$ cat src/rtl/mem_arbiter_pkg.sv
// ============================================================================
//  Module   : mem_arbiter_pkg
//  Brief    : Shared types and constants for the fetch/data memory arbiter.
//  Revision : 1.0 - initial release
// ============================================================================
`default_nettype none

package mem_arbiter_pkg;

    typedef enum logic [1:0] {
        IDLE = 2'd0,
        BUSY = 2'd1,
        RESP = 2'd2
    } state_t;

    localparam logic OWN_IF  = 1'b0;
    localparam logic OWN_MEM = 1'b1;

    localparam int MEMARB_ADDR_W = 32;
    localparam int MEMARB_DATA_W = 32;

endpackage

`default_nettype wire

$ cat src/rtl/memarb_streak.sv
// ============================================================================
//  Module   : memarb_streak
//  Brief    : Counts data grants made while fetch waits; forces one fetch win
//             when the streak reaches MAX_STREAK.
//  Revision : 1.0 - initial release
// ============================================================================
`default_nettype none

module memarb_streak
    import mem_arbiter_pkg::*;
#(
    parameter int MAX_STREAK = 4
) (
    input  logic clock,
    input  logic reset,
    input  logic i_grant,
    input  logic i_grant_fetch,
    input  logic i_fetch_req,
    output logic o_fetch_override
);

    localparam int                 c_CNT_W = $clog2(MAX_STREAK + 1);
    localparam logic [c_CNT_W-1:0] c_MAX   = c_CNT_W'(MAX_STREAK);
    localparam logic [c_CNT_W-1:0] c_ONE   = c_CNT_W'(1);

    logic [c_CNT_W-1:0] r_count;

    // A streak only builds while fetch is actually waiting on a data grant.
    always_ff @(posedge clock or posedge reset) begin
        if (reset) begin
            r_count <= '0;
        end else if (i_grant) begin
            if (i_grant_fetch || !i_fetch_req) begin
                r_count <= '0;
            end else if (r_count != c_MAX) begin
                r_count <= r_count + c_ONE;
            end
        end
    end

    assign o_fetch_override = (r_count == c_MAX);

endmodule

`default_nettype wire

$ cat src/rtl/mem_arbiter.sv
// ============================================================================
//  Module   : mem_arbiter
//  Brief    : Single-outstanding arbiter sharing the memory-controller port
//             between instruction fetch and the data-memory stage.
//             Optional fetch starvation guard: define MEMARB_STARVE_GUARD_EN.
//  Revision : 1.0 - initial release
// ============================================================================
`default_nettype none

module mem_arbiter
    import mem_arbiter_pkg::*;
#(
    parameter int ADDR_W     = MEMARB_ADDR_W,
    parameter int DATA_W     = MEMARB_DATA_W,
    parameter int MAX_STREAK = 4
) (
    input  logic              clock,
    input  logic              reset,
    input  logic              if_arb_en,
    input  logic [ADDR_W-1:0] if_arb_addr,
    output logic [DATA_W-1:0] arb_if_data,
    output logic              arb_if_valid,
    output logic              arb_if_stall,
    input  logic              mem_arb_read,
    input  logic              mem_arb_write,
    input  logic [ADDR_W-1:0] mem_arb_addr,
    input  logic [DATA_W-1:0] mem_arb_wdata,
    output logic [DATA_W-1:0] arb_mem_data,
    output logic              arb_mem_valid,
    output logic              arb_mem_stall,
    output logic              arb_mc_en,
    output logic              arb_mc_we,
    output logic [ADDR_W-1:0] arb_mc_addr,
    output logic [DATA_W-1:0] arb_mc_wdata,
    input  logic              mc_arb_ready,
    input  logic [DATA_W-1:0] mc_arb_data
);

    state_t r_state;
    logic   r_owner;

    logic w_mem_req;
    logic w_grant;
    logic w_pick_if;
    logic w_override;

    assign w_mem_req = mem_arb_read | mem_arb_write;
    assign w_grant   = (r_state == IDLE) && (if_arb_en || w_mem_req);
    // Data wins unless it is idle or the starvation guard hands fetch a turn.
    assign w_pick_if = if_arb_en & (~w_mem_req | w_override);

`ifdef MEMARB_STARVE_GUARD_EN
    memarb_streak #(
        .MAX_STREAK (MAX_STREAK)
    ) u_streak (
        .clock            (clock),
        .reset            (reset),
        .i_grant          (w_grant),
        .i_grant_fetch    (w_pick_if),
        .i_fetch_req      (if_arb_en),
        .o_fetch_override (w_override)
    );
`else
    assign w_override = 1'b0;
`endif

    assign arb_if_stall  = if_arb_en & ~arb_if_valid;
    assign arb_mem_stall = w_mem_req & ~arb_mem_valid;

    always_ff @(posedge clock or posedge reset) begin
        if (reset) begin
            r_state       <= IDLE;
            r_owner       <= OWN_IF;
            arb_mc_en     <= 1'b0;
            arb_mc_we     <= 1'b0;
            arb_mc_addr   <= '0;
            arb_mc_wdata  <= '0;
            arb_if_valid  <= 1'b0;
            arb_mem_valid <= 1'b0;
            arb_if_data   <= '0;
            arb_mem_data  <= '0;
        end else begin
            case (r_state)
                IDLE: begin
                    if (w_grant) begin
                        arb_mc_en <= 1'b1;
                        r_state   <= BUSY;
                        if (w_pick_if) begin
                            r_owner     <= OWN_IF;
                            arb_mc_we   <= 1'b0;
                            arb_mc_addr <= if_arb_addr;
                        end else begin
                            r_owner      <= OWN_MEM;
                            arb_mc_we    <= mem_arb_write;
                            arb_mc_addr  <= mem_arb_addr;
                            arb_mc_wdata <= mem_arb_wdata;
                        end
                    end
                end
                BUSY: begin
                    if (mc_arb_ready) begin
                        arb_mc_en <= 1'b0;
                        r_state   <= RESP;
                        if (r_owner == OWN_IF) begin
                            arb_if_data  <= mc_arb_data;
                            arb_if_valid <= 1'b1;
                        end else begin
                            if (!arb_mc_we) begin
                                arb_mem_data <= mc_arb_data;
                            end
                            arb_mem_valid <= 1'b1;
                        end
                    end
                end
                RESP: begin
                    arb_if_valid  <= 1'b0;
                    arb_mem_valid <= 1'b0;
                    r_state       <= IDLE;
                end
                default: begin
                    arb_mc_en     <= 1'b0;
                    arb_if_valid  <= 1'b0;
                    arb_mem_valid <= 1'b0;
                    r_state       <= IDLE;
                end
            endcase
        end
    end

endmodule

`default_nettype wire
$ cat config.mk
export PLATFORM = ihp-sg13g2
export DESIGN_NAME = mem_arbiter
export DESIGN_NICKNAME = d
export VERILOG_FILES = /design/src/rtl/mem_arbiter_pkg.sv /design/src/rtl/memarb_streak.sv /design/src/rtl/mem_arbiter.sv
export SDC_FILE = /design/constraint.sdc
export NUM_CORES = 1
export LEC_CHECK = 0
export BUFFER_PORTS_ARGS = -buffer_cell sg13g2_buf_2
export CAP_MARGIN = 5
export CORE_ASPECT_RATIO = 1.4
export CORE_UTILIZATION = 35
export CTS_CLUSTER_DIAMETER = 40
export CTS_CLUSTER_SIZE = 8
export DETAILED_ROUTE_END_ITERATION = 10
export PLACE_DENSITY_LB_ADDON = 0.05
export SLEW_MARGIN = 25
export SYNTH_ARGS = -nofsm -noshare
export SYNTH_HDL_FRONTEND = slang
export SYNTH_SLANG_ARGS = --single-unit
$ cat constraint.sdc
create_clock -name clock -period 3 [get_ports clock]
set_clock_uncertainty 0.15 [all_clocks]
set_input_delay 0.6 -clock clock [delete_from_list [all_inputs] [get_ports clock]]
set_output_delay 0.6 -clock clock [all_outputs]
set_load 0.01 [all_outputs]
* Yosys cells after proc, flatten, opt, wreduce, memory -nomap -nowiden
Index checks and enable logic that the tools add are counted.
** Word-level totals
- Register bits :: 135
- Latch bits :: 0
- Bits in writable memories :: 0
- Bits in read-only memories :: 0
- Input port bits :: 134
- Output and inout port bits :: 134
- Word-level logic and storage cells :: 54
- Memories kept :: 0
** Cells by class
- Add/subtract/negate cells :: 0
- $mul :: 0
- Div/mod/pow operators :: 0
- Magnitude comparators :: 0
- Equality and inequality tests :: 6
- Shift-type cells :: 0
- Multiplexer cells :: 15
- Bitwise operators :: 12
- Reductions and logical operators :: 11
** Operators by type and width (count)
- 32-bit 2-to-1 mux :: 1
- 3-bit AND reduction :: 5
- 1-bit 2-to-1 mux :: 8
- 2-bit != test, second input constant :: 4
- 1-bit inverter :: 8
- 2-bit 2-to-1 mux :: 2
- 1-bit one-hot mux with 2 select lines :: 2
- 2-bit one-hot mux with 2 select lines :: 1
- 2-bit AND reduction :: 2
- 4-bit AND reduction :: 1
- 1-bit AND :: 3
- 1-bit one-hot mux with 3 select lines :: 1
- 2-bit by 1-bit == test with 1-bit output, second input constant :: 1
- 2-bit == test, second input constant :: 1
- 2-bit zero test :: 1
- 1-bit logical AND :: 1
- 1-bit logical OR :: 1
- 1-bit OR :: 1

* Longest topological paths before layout
Gate-level depths: netlist (run 1).
- Depth in word-level cells :: 5
- Mapped depth :: 7
- Gate-level depth less buffers :: 3

* Worst setup path before layout (run 1)
No wires, ideal clock.
- Path type :: input-to-output
- Start :: input if_arb_en
- End :: output arb_if_stall
- Data arrival time :: 1.065 ns
- Data required time :: 2.250 ns
- Slack :: 1.185 ns
- Cell stages on the path :: 3
- Path through :: buf_1 > buf_1 > nor2b_1
** On the way
- Longest elaborated chain between the ends :: 1
** RTL lines
- from (decl) :: RTL line mem_arbiter.sv:19 : input logic if_arb_en,
- 1-bit AND :: RTL line mem_arbiter.sv:67 : assign arb_if_stall = if_arb_en & ~arb_if_valid;
- to (decl) :: RTL line mem_arbiter.sv:23 : output logic arb_if_stall,
No other way between the ends.

* Worst setup path after layout (run 1)
- Start :: register r_state[1]
- End :: register arb_mc_addr[22]
** On the way
- Longest elaborated chain between the ends :: 3
** RTL lines
- from (decl) :: RTL line mem_arbiter.sv:39 : state_t r_state;
- from (signal assigned) :: RTL line mem_arbiter.sv:72 : r_state <= IDLE;
- from (signal assigned) :: RTL line mem_arbiter.sv:87 : r_state <= BUSY;
- from (signal assigned) :: RTL line mem_arbiter.sv:103 : r_state <= RESP;
- 2-bit zero test * :: RTL line mem_arbiter.sv:48, mem_arbiter.sv:83
- 1-bit logical AND :: RTL line mem_arbiter.sv:48 : assign w_grant = (r_state == IDLE) && (if_arb_en || w_mem_req);
- 2-bit AND reduction (no source line) *
- to (signal assigned) :: RTL line mem_arbiter.sv:91 : arb_mc_addr <= if_arb_addr;
- to (signal assigned) :: RTL line mem_arbiter.sv:95 : arb_mc_addr <= mem_arb_addr;
- to (decl) :: RTL line mem_arbiter.sv:33 : output logic [ADDR_W-1:0] arb_mc_addr,
Mark *: on every way between the ends. The rest lies on a longest branch, timed or not.
A chain may end at the register's enable or synchronous reset.

==> results of run 1 <==
power breakdown:
| group | total (mW) | switching, mW | internal, mW |
|---|---|---|---|
| combinational | 1.99 | 0.925 | 1.07 |
| clock | 2.23 | 0.643 | 1.58 |
| sequential | 3.98 | 0.321 | 3.66 |
| total | 8.21 | 1.89 | 6.32 |
sequential cells by signal (all words and copies together), names as in the netlist:
register,cells
arb_mem_valid,1
arb_mc_wdata,32
arb_if_data,32
arb_mc_addr,32
r_state,2
arb_mc_en,1
arb_mc_we,1
arb_if_valid,1
arb_mem_data,32
r_owner,1
stage by stage:
stage | power (mW) | instances | cell area, um^2 | setup WS (ns) | utilization
after floorplan | 5.03 | 425 | 10200 | 0.863 | -
after global placement | 6.00 | 722 | 12700 | 0.983 | 0.441
after detailed placement | 6.03 | 722 | 12700 | 0.901 | 0.441
after CTS | 8.29 | 778 | 14300 | 1.17 | 0.495
after global routing | 8.58 | 778 | 14300 | 1.03 | 0.495
final | 8.21 | 778 | 14300 | 1.16 | 0.495
cell type report:
class,instances,share of cell area
Sequential cell,135,0.463
Inverter,21,0.00814
Clock buffer,49,0.105
Timing Repair Buffer,333,0.203
Clock inverter,7,0.00267
Multi-Input combinational cell,233,0.217
placed cells by master (no fill, tap or decap), drive strengths merged:
cell type,Yosys,layout
and3,1,1
mux2,97,97
a221oi,8,8
or2,2,2
dfrbpq,135,135
and2,1,1
buf,36,382
a21oi,2,2
o21ai,28,28
nand4,24,24
nand2b,1,1
nand3,50,50
nor3,10,10
nor2b,1,1
inv,21,28
nand2,3,3
nand3b,1,1
nor2,4,4
worst paths after layout:
kind	from	to	slack [ns]	cells past startpoint
min in group asynchronous	reset	arb_mc_wdata[25]	0.33	2
max in group asynchronous	reset	arb_if_data[29]	1.68	5
min	arb_mc_en	arb_mc_en	0.15	2
max reg2reg	r_state[1]	arb_mc_addr[22]	1.16	8
max	r_state[1]	arb_mc_addr[22]	1.16	8
min reg2reg	arb_mc_en	arb_mc_en	0.15	2
routing by layer:
| layer | GRT usage | vias to the layer above | routed length (um) |
|---|---|---|---|
| Metal1 | - | 2333 | - |
| Metal5 | 0 | - | 0 |
| Metal2 | 0.186 | 2131 | 12900 |
| Metal3 | 0.133 | 69 | 11900 |
| Metal4 | 0 | 0 | 489 |
worst register-to-register path: cells and delay by family, from the launching register on:
kind                   cells  stage delay (ns)
flip-flops                 1             0.23
buffers and inverters      5             0.86
AND/OR/NAND/NOR            3             0.49
logic make-up after synthesis:
kind of cell    after synthesis
simple gates                 98
compound gates               38
flops                       135
buf+inv                      57
mux                          97
==> key figures, run 1 <==
Run status
  • Status: finished, violations left
  • Failing checks: fanout limit

Clocking
  • H-tree depth: 5
  • CTS root buffer: buf_8
  • Clock slew at reported path FFs: 0.02 ns
  • CTS Buf Count: 49
  • Post-CTS Setup Bufs: 0
  • Cts hold-fix bufs: 0
  • Clock sink count: 135
  • Clk Latency, worst-skew pair: 0.36 ns
  • Clk buf depth: 3
  • TritonCTS clock tree: done
  • Post_cts resized: 0

Final layout
  • Fill cells: 1,629
  • Share of layout cells above drive strength 1: 0.416
  • Multi-input gate area: 0.00310 mm^2
  • Area Growth Syn to Fin: 39.5%
  • Fin nets: 907
  • N_diodes: 0
  • Sequential cell area: 0.00661 mm^2

Setup path
  • Most frequent CP cell: buf_1
  • Crit. End Element: flip-flop
  • Critical Path Start Type: flip-flop
  • CP Max Fanout: 8
  • CP max stage delay: 0.27 ns
  • Slowest library cell on the worst path: nor2_1
  • CP Data Arrival Time: 1.92 ns
  • CP Buf/Inv Count: 5
  • Top delay family on crit path: buffers and inverters
  • Req. time, crit path: 3.09 ns
  • Kind of critical path: reg -> reg
  • Cell Chain, Critical Path: nor2_1, buf_1, buf_1, buf_1, buf_1, buf_1, nand4_1, nand3_1

Floorplanning
  • Well Taps: 0
  • Die Wd: 180 um
  • Core Area: 0.0288 mm^2
  • Die area: 0.0426 mm^2
  • Row count: 53
  • Initial Util: 0.355
  • Die H: 237 um
  • Top-level port count: 268

Timing
  • Fmax: 544 MHz
  • RSZ-0062 raised after global routing: false
  • Fin Hold WS: 0.150 ns
  • Final setup viols: 0
  • Setup TNS: 0 ns
  • Pin slew with the least headroom to its limit: 0.351 ns
  • Final min period: 1.84 ns
  • Crit share post-route: 0.612
  • Slew Limit Fails: 0
  • Max-slew headroom: 0.860
  • Max-fanout violation count: 1
  • Final hold vios: 0

Detailed routing
  • Final ANT Viol Nets: 0
  • Routed wire per std cell: 32.5 um
  • Drc violations: 0
  • Drt initial violations: 185
  • Total routed wirelength: 25,300 um
  • Vias per Instance: 5.83
  • Via count: 4,533
  • Detailed Routing Iterations Pass 1: 4

Global routing
  • Antenna violations before repair: 0
  • Largest net degree at the start of global routing: 17
  • First-pass GRT wire length: 37,100 um
  • Total congestion overflow: 0
  • Vias in the first global route: 5,155
  • Overall routing resource usage: 0.0786

Pwr
  • Static leakage: 1030 nW
  • PwrDens: 575 mW/mm^2
  • Maximum vdd drop: 0.00900 V

Hold path
  • Worst hold path type: reg -> reg

Synth
  • Post-synth net total: 559
  • Synth Register Bits: 135
  • Sequential fraction of the synthesis area: 0.646
  • Mapped Cells: 425
  • Simple logic cell fraction of the synthesized area: 0.0926
  • Synth cell count leaders: dfrbpq_1, mux2_1, nand3_1
  • Fraction of the mapped netlist area in compound gates: 0.0379
  • Ranking of synthesized cells by area: dfrbpq_1, mux2_1, nand3_1
  • Top_reg_cell synth: dfrbpq_1
  • Syn_area_per_cell: 24.1 um^2
  • XOR/XNOR Fraction of Synth Area: 0
  • Largest family of logic cells by synthesized area: multiplexers
  • Synthesized cell area: 0.0102 mm^2
  • Synth top area share: 0.646
  • Mux cell area share after synthesis: 0.172
  • Area leader, netlist: dfrbpq_1
  • Distinct cells, synth: 24
  • Top-count cell post-synth: dfrbpq_1
  • Ys Warns: 1

Place
  • Final RePlAce weighted congestion: 0.619
  • DP HPWL: 20,500 um
  • Buffers on Ports: 267

Flow run
  • Number of max-cap violations: 0
Power figures use the tool's default switching activity.
==> inputs of run 2 (changes only) <==
clock period = 1.6 ns   (was 3 ns; I/O delays follow)
==> run 2 against run 1 <==
Effect of this change: the flow still finishes with violations (fanout limit); non-clock buffer count is 117 higher; combinational power is 110% higher; die area stayed put; clock-buffer cell count stayed put; register-to-register slack worse by 1.0 ns; wire length is 7.3% higher; critical path depth is 2 lower; hold slack worse by 0.14 ns; core utilization is 6.8 points higher; sequential share of layout area is 5.6 points lower; critical path type unchanged; critical endpoint is now arb_mc_addr[13].
==> key figures, run 2 (synthesis results as in run 1) <==
Run status
  • Status: finished, violations left
  • Failing checks: fanout limit

Clocking
  • Post-CTS Setup Bufs: 0 (unchanged)
  • CTS root buffer: buf_8
  • Clk Latency, worst-skew pair: 0.36 ns (about the same)
  • Clock sink count: 135 (unchanged)
  • TritonCTS clock tree: done
  • H-tree depth: 5 (unchanged)
  • CTS Buf Count: 49 (unchanged)
  • Clk buf depth: 3 (unchanged)
  • Clock slew at reported path FFs: 0.03 ns (about the same)

Timing
  • Final hold vios: 0 (unchanged)
  • Fin worst setup slack: 0.116 ns (-1.05 ns)
  • Pin slew with the least headroom to its limit: 0.345 ns (-0.00616 ns)
  • Max-fanout violation count: 1 (unchanged)
  • Fmax: 674 MHz (+24%)
  • Setup TNS: 0 ns (unchanged)
  • Slew Limit Fails: 0 (unchanged)
  • Final setup viols: 0 (unchanged)
  • RSZ-0062 raised after global routing: false
  • Crit share post-route: 0.928 (+0.315)
  • Max-slew headroom: 0.862 (+0.00245)
  • Final min period: 1.48 ns (-0.353 ns)

Floorplanning
  • Row count: 53 (unchanged)
  • Die Wd: 180 um (unchanged)
  • Core Area: 0.0288 mm^2 (unchanged)
  • Initial Util: 0.355 (unchanged)
  • Top-level port count: 268 (unchanged)
  • Die H: 237 um (unchanged)
  • Die area: 0.0426 mm^2 (unchanged)
  • Well Taps: 0 (unchanged)

Global routing
  • Largest net degree at the start of global routing: 17 (unchanged)
  • First-pass GRT wire length: 40,400 um (+8.9%)
  • Total congestion overflow: 0 (unchanged)
  • Antenna violations before repair: 0 (unchanged)
  • Vias in the first global route: 5,561 (+7.9%)
  • Overall routing resource usage: 0.0847 (+0.00605)

Setup path
  • Crit. End Element: flip-flop
  • Slowest library cell on the worst path: dlygate4sd3_1
  • Most frequent CP cell: buf_1
  • Req. time, crit path: 1.69 ns (-1.40 ns)
  • Kind of critical path: reg -> reg
  • CP Max Fanout: 7 (-1)
  • CP max stage delay: 0.36 ns (+0.09 ns)
  • CP Data Arrival Time: 1.58 ns (-0.34 ns)
  • Critical Path Start Type: flip-flop
  • Cell Chain, Critical Path: nor2_2, buf_1, buf_1, nand4_1, nand3_1, dlygate4sd3_1

Detailed routing
  • Metal4 Wirelength: 620 um (+27%)
  • Vias per Instance: 5.54 (-4.9%)
  • Metal2 wire length: 14,000 um (+8.6%)
  • Routed wire per std cell: 30.3 um (-6.8%)
  • Final ANT Viol Nets: 0 (unchanged)
  • Total routed wirelength: 27,100 um (+7.3%)
  • WL Metal3: 12,500 um (+5.0%)
  • Drt initial violations: 251 (+36%)
  • Drc violations: 0 (unchanged)
  • Detailed Routing Iterations Pass 1: 4 (unchanged)
  • Max Used Layer: Metal4
  • Via count: 4,957 (+9.4%)

Final layout
  • Share of layout cells above drive strength 1: 0.388 (-0.0287)
  • Commonest non-fill, non-tap cell in the layout: buf_2
  • Area Growth Syn to Fin: 58.6%
  • N_diodes: 0 (unchanged)
  • Most frequent cells in the layout: buf_2, dfrbpq_1, dlygate4sd3_1, mux2_1, buf_1
  • Fin nets: 1,024 (+13%)

Place
  • DP HPWL: 20,900 um (+1.9%)
  • Worst slack, placed: 0.154 ns (-0.747 ns)
  • Buffers on Ports: 267 (unchanged)
  • Final RePlAce weighted congestion: 0.595 (-3.8%)

Hold path
  • Worst hold path type: in -> reg

Pwr
  • PwrDens: 974 mW/mm^2 (+69%)
  • Maximum vdd drop: 0.00988 V (+9.8%)
  • Static leakage: 954 nW (-7.1%)

Flow run
  • Number of max-cap violations: 0 (unchanged)
==> run 2: worst paths after layout <==
path | cells after the start | slack (ns) | end | from
min | 3 | 0.01 | arb_mc_addr[29] | mem_arb_addr[29]
min in group asynchronous | 2 | 0.05 | arb_mem_data[29] | reset
max in group asynchronous | 4 | 0.73 | arb_mem_data[11] | reset
min reg2reg | 2 | 0.13 | arb_mc_en | arb_mc_en
max reg2reg | 6 | 0.12 | arb_mc_addr[13] | r_state[0]
max | 6 | 0.12 | arb_mc_addr[13] | r_state[0]
==> run 2: per-layer routing <==
layer / track usage / vias to the layer above
Metal3: 0.138 / 71
Metal4: 0.00168 / 0
Metal2: 0.205 / 2306
Metal5: 0 / -
Metal1: - / 2580
==> run 2: power by group <==
| group | switching, mW | total [mW] | internal, mW |
|---|---|---|---|
| registers | 0.648 | 7.52 | 6.87 |
| clock network | 1.23 | 4.21 | 2.97 |
| logic | 1.76 | 4.08 | 2.32 |
| total | 3.65 | 15.8 | 12.2 |
==> run 2: repair_timing <==
action,in CTS,in global routing
endpoints found under the hold margin,113,4
hold buffers,102,4
endpoints found under the setup margin,0,5
resized for setup,0,3
==> run 2: area by class of cell <==
cell class | count | area (um^2)
fillers | 1458 | 12600
multi-input cells | 233 | 3100
flip-flops and latches | 135 | 6610
clock inverters | 7 | 38.1
clock buffers | 49 | 1500
inverters | 21 | 120
repair buffers | 450 | 4850
==> run 2: critical path, delay by kind of cell, from the launching register on <==
| kind | cells | cell delay (ns) |
|---|---|---|
| and+or+nand+nor | 3 | 0.33 |
| DFF | 1 | 0.23 |
| buffers and inverters | 3 | 0.67 |
==> run 2: stage by stage <==
step	util	hold WS [ns]	area (um^2)	instances	power [mW]
3_5_place_dp	0.449	0.128	12900	733	11.4
2_1_floorplan	-	0.141	10200	425	9.42
4_1_cts	0.560	0.000186	16200	891	15.9
3_3_place_gp	0.449	0.133	12900	733	11.4
6_report	0.562	0.0141	16200	895	15.8
5_1_grt	0.562	0.000328	16200	895	16.5
==> inputs of run 3 (changes only) <==
REMOVE_ABC_BUFFERS = 1   (was not set)
==> run 3 against run 2 <==
Effect of this change: the run still ends with fanout limit unresolved; total power up 0.12%; hold slack better by 0.0074 ns; register-to-register slack worse by 0.04 ns; critical path depth shrank 1; wire length decreased by 0.38%; sequential power about the same; largest power group unchanged.
==> key figures, run 3 (synthesis results as in run 1) <==
Timing
  • Final setup viols: 0 (unchanged)
  • Final hold vios: 0 (unchanged)
  • Fin worst setup slack: 0.0758 ns (-0.0400 ns)
  • RSZ-0062 raised after global routing: false
  • Crit share post-route: 0.953 (+0.0250)
  • Pin slew with the least headroom to its limit: 0.325 ns (-0.0201 ns)
  • Final min period: 1.52 ns (+0.0400 ns)
  • Slew Limit Fails: 0 (unchanged)
  • Max-slew headroom: 0.870 (+0.00803)
  • Fmax: 656 MHz (-2.6%)
  • Max-fanout violation count: 1 (unchanged)
  • Fin Hold WS: 0.0216 ns (+0.00744 ns)
  • Setup TNS: 0 ns (unchanged)

Place
  • Post-placement cell count: 733 (unchanged)
  • DP HPWL: 20,900 um (-0.21%)
  • Final RePlAce weighted congestion: 0.610 (+2.5%)
  • Worst slack, placed: 0.117 ns (-0.0363 ns)
  • Cell area after placement: 0.0130 mm^2 (+0.17%)
  • Buffers on Ports: 267 (unchanged)

Final layout
  • Most frequent cells in the layout: buf_2, dfrbpq_1, dlygate4sd3_1, mux2_1, nand3_1
  • Commonest non-fill, non-tap cell in the layout: buf_2
  • Area Growth Syn to Fin: 58.3%
  • N_diodes: 0 (unchanged)
  • Share of layout cells above drive strength 1: 0.393 (+0.00579)
  • Post-route cell area: 0.0162 mm^2 (-0.17%)
  • Fin nets: 1,021 (-0.29%)
  • Post-Layout Cell Count: 892 (-0.34%)

Global routing
  • Layer with the highest usage: Metal2
  • Overall routing resource usage: 0.0851 (+0.000396)
  • Vias in the first global route: 5,565 (+0.072%)
  • Metal2 Use GR: 0.195 (-0.00995)
  • Total congestion overflow: 0 (unchanged)
  • First-pass GRT wire length: 40,200 um (-0.52%)
  • Antenna violations before repair: 0 (unchanged)
  • Largest net degree at the start of global routing: 17 (unchanged)
  • Routing usage on Metal4: 0.00157 (-0.000105)
  • Metal3 Use GR: 0.147 (+0.00938)

Setup path
  • Crit. End Element: flip-flop
  • CP Max Fanout: 8 (+1)
  • Critical Path Start Type: flip-flop
  • Top delay family on crit path: buffers and inverters
  • CP Buf/Inv Count: 2 (-1)
  • CP max stage delay: 0.40 ns (+0.04 ns)
  • Slowest library cell on the worst path: dlygate4sd3_1
  • Req. time, crit path: 1.69 ns (about the same)
  • Kind of critical path: reg -> reg
  • CP Data Arrival Time: 1.61 ns (+0.03 ns)
  • Cell Chain, Critical Path: or2_2, buf_1, o21ai_1, nand3_1, dlygate4sd3_1

Detailed routing
  • Final ANT Viol Nets: 0 (unchanged)
  • Drc violations: 0 (unchanged)
  • Via count: 4,976 (+0.38%)
  • Vias per Instance: 5.58 (+0.72%)
  • Drt initial violations: 294 (+17%)
  • Total routed wirelength: 27,000 um (-0.38%)
  • Routed wire per std cell: 30.3 um (about the same)
  • Detailed Routing Iterations Pass 1: 4 (unchanged)

Run status
  • Failing checks: fanout limit
  • Status: finished, violations left

Clocking
  • Clk buf depth: 3 (unchanged)
  • TritonCTS clock tree: done
  • H-tree depth: 5 (unchanged)
  • Clock sink count: 135 (unchanged)
  • Post-CTS Setup Bufs: 0 (unchanged)
  • Clk Latency, worst-skew pair: 0.36 ns (about the same)
  • CTS Buf Count: 49 (unchanged)
  • Clock slew at reported path FFs: 0.03 ns (about the same)
  • CTS root buffer: buf_8

Pwr
  • PwrDens: 977 mW/mm^2 (+0.29%)
  • Maximum vdd drop: 0.0195 V (+97%)
  • Static leakage: 955 nW (+0.17%)

Floorplanning
  • Die Wd: 180 um (unchanged)
  • Top-level port count: 268 (unchanged)
  • Well Taps: 0 (unchanged)
  • Initial Util: 0.355 (unchanged)
  • Die H: 237 um (unchanged)
  • Row count: 53 (unchanged)
  • Core Area: 0.0288 mm^2 (unchanged)
  • Die area: 0.0426 mm^2 (unchanged)

Hold path
  • Worst hold path type: in -> reg

Flow run
  • Number of max-cap violations: 0 (unchanged)
## run 3: changes by cell type in the layout (fill, tap and decap cells not counted)
cell and change:
buf_8 +2, buf_1 -5, inv_1 +1, inv_4 -1
buf_4 -2, buf_2 +5, dlygate4sd3_1 -3
## run 3: power breakdown
group	internal, mW	switching (mW)	total (mW)
Clock	2.97	1.23	4.21
Combinational	2.34	1.78	4.12
Sequential	6.87	0.625	7.49
## run 3: layer usage
layer   vias up  wire length [um]
Metal1     2569                 -
Metal2     2322             13300
Metal3       85             13200
Metal4        0               585
Metal5        -                 0
## run 3: layout make-up
cell class	count	area, um^2
inverters	21	114
multi-input cells	233	3100
clock inverters	7	38.1
fillers	1473	12700
clock buffers	49	1500
flip-flops and latches	135	6610
repair buffers	447	4830
## run 3: final timing paths
check	startpoint	endpoint	slack (ns)	cells past startpoint
min in group asynchronous	reset	arb_mem_data[24]	0.09	3
setup reg to reg	r_state[0]	arb_mc_addr[1]	0.08	5
hold / removal	mem_arb_addr[0]	arb_mc_addr[0]	0.02	3
setup / recovery	r_state[0]	arb_mc_addr[1]	0.08	5
max in group asynchronous	reset	arb_mc_wdata[4]	0.76	5
hold reg to reg	arb_mc_en	arb_mc_en	0.14	2
## run 3: through the flow
step | power, mW | utilization
after floorplan | 9.33 | -
after global placement | 11.4 | 0.449
after detailed placement | 11.4 | 0.449
after CTS | 15.9 | 0.560
after global routing | 16.6 | 0.562
final | 15.8 | 0.562
## run 3: repair_timing
item,in CTS,in global routing
hold buffers,101,2
endpoints found under the hold margin,113,4
setup endpoints to repair,0,6
resized for setup,0,3
## run 3: worst min-delay path, delay by kind of cell
kind,cells,cell delay [ns]
and+or+nand+nor,2,0.10
buffers and inverters,1,0.06
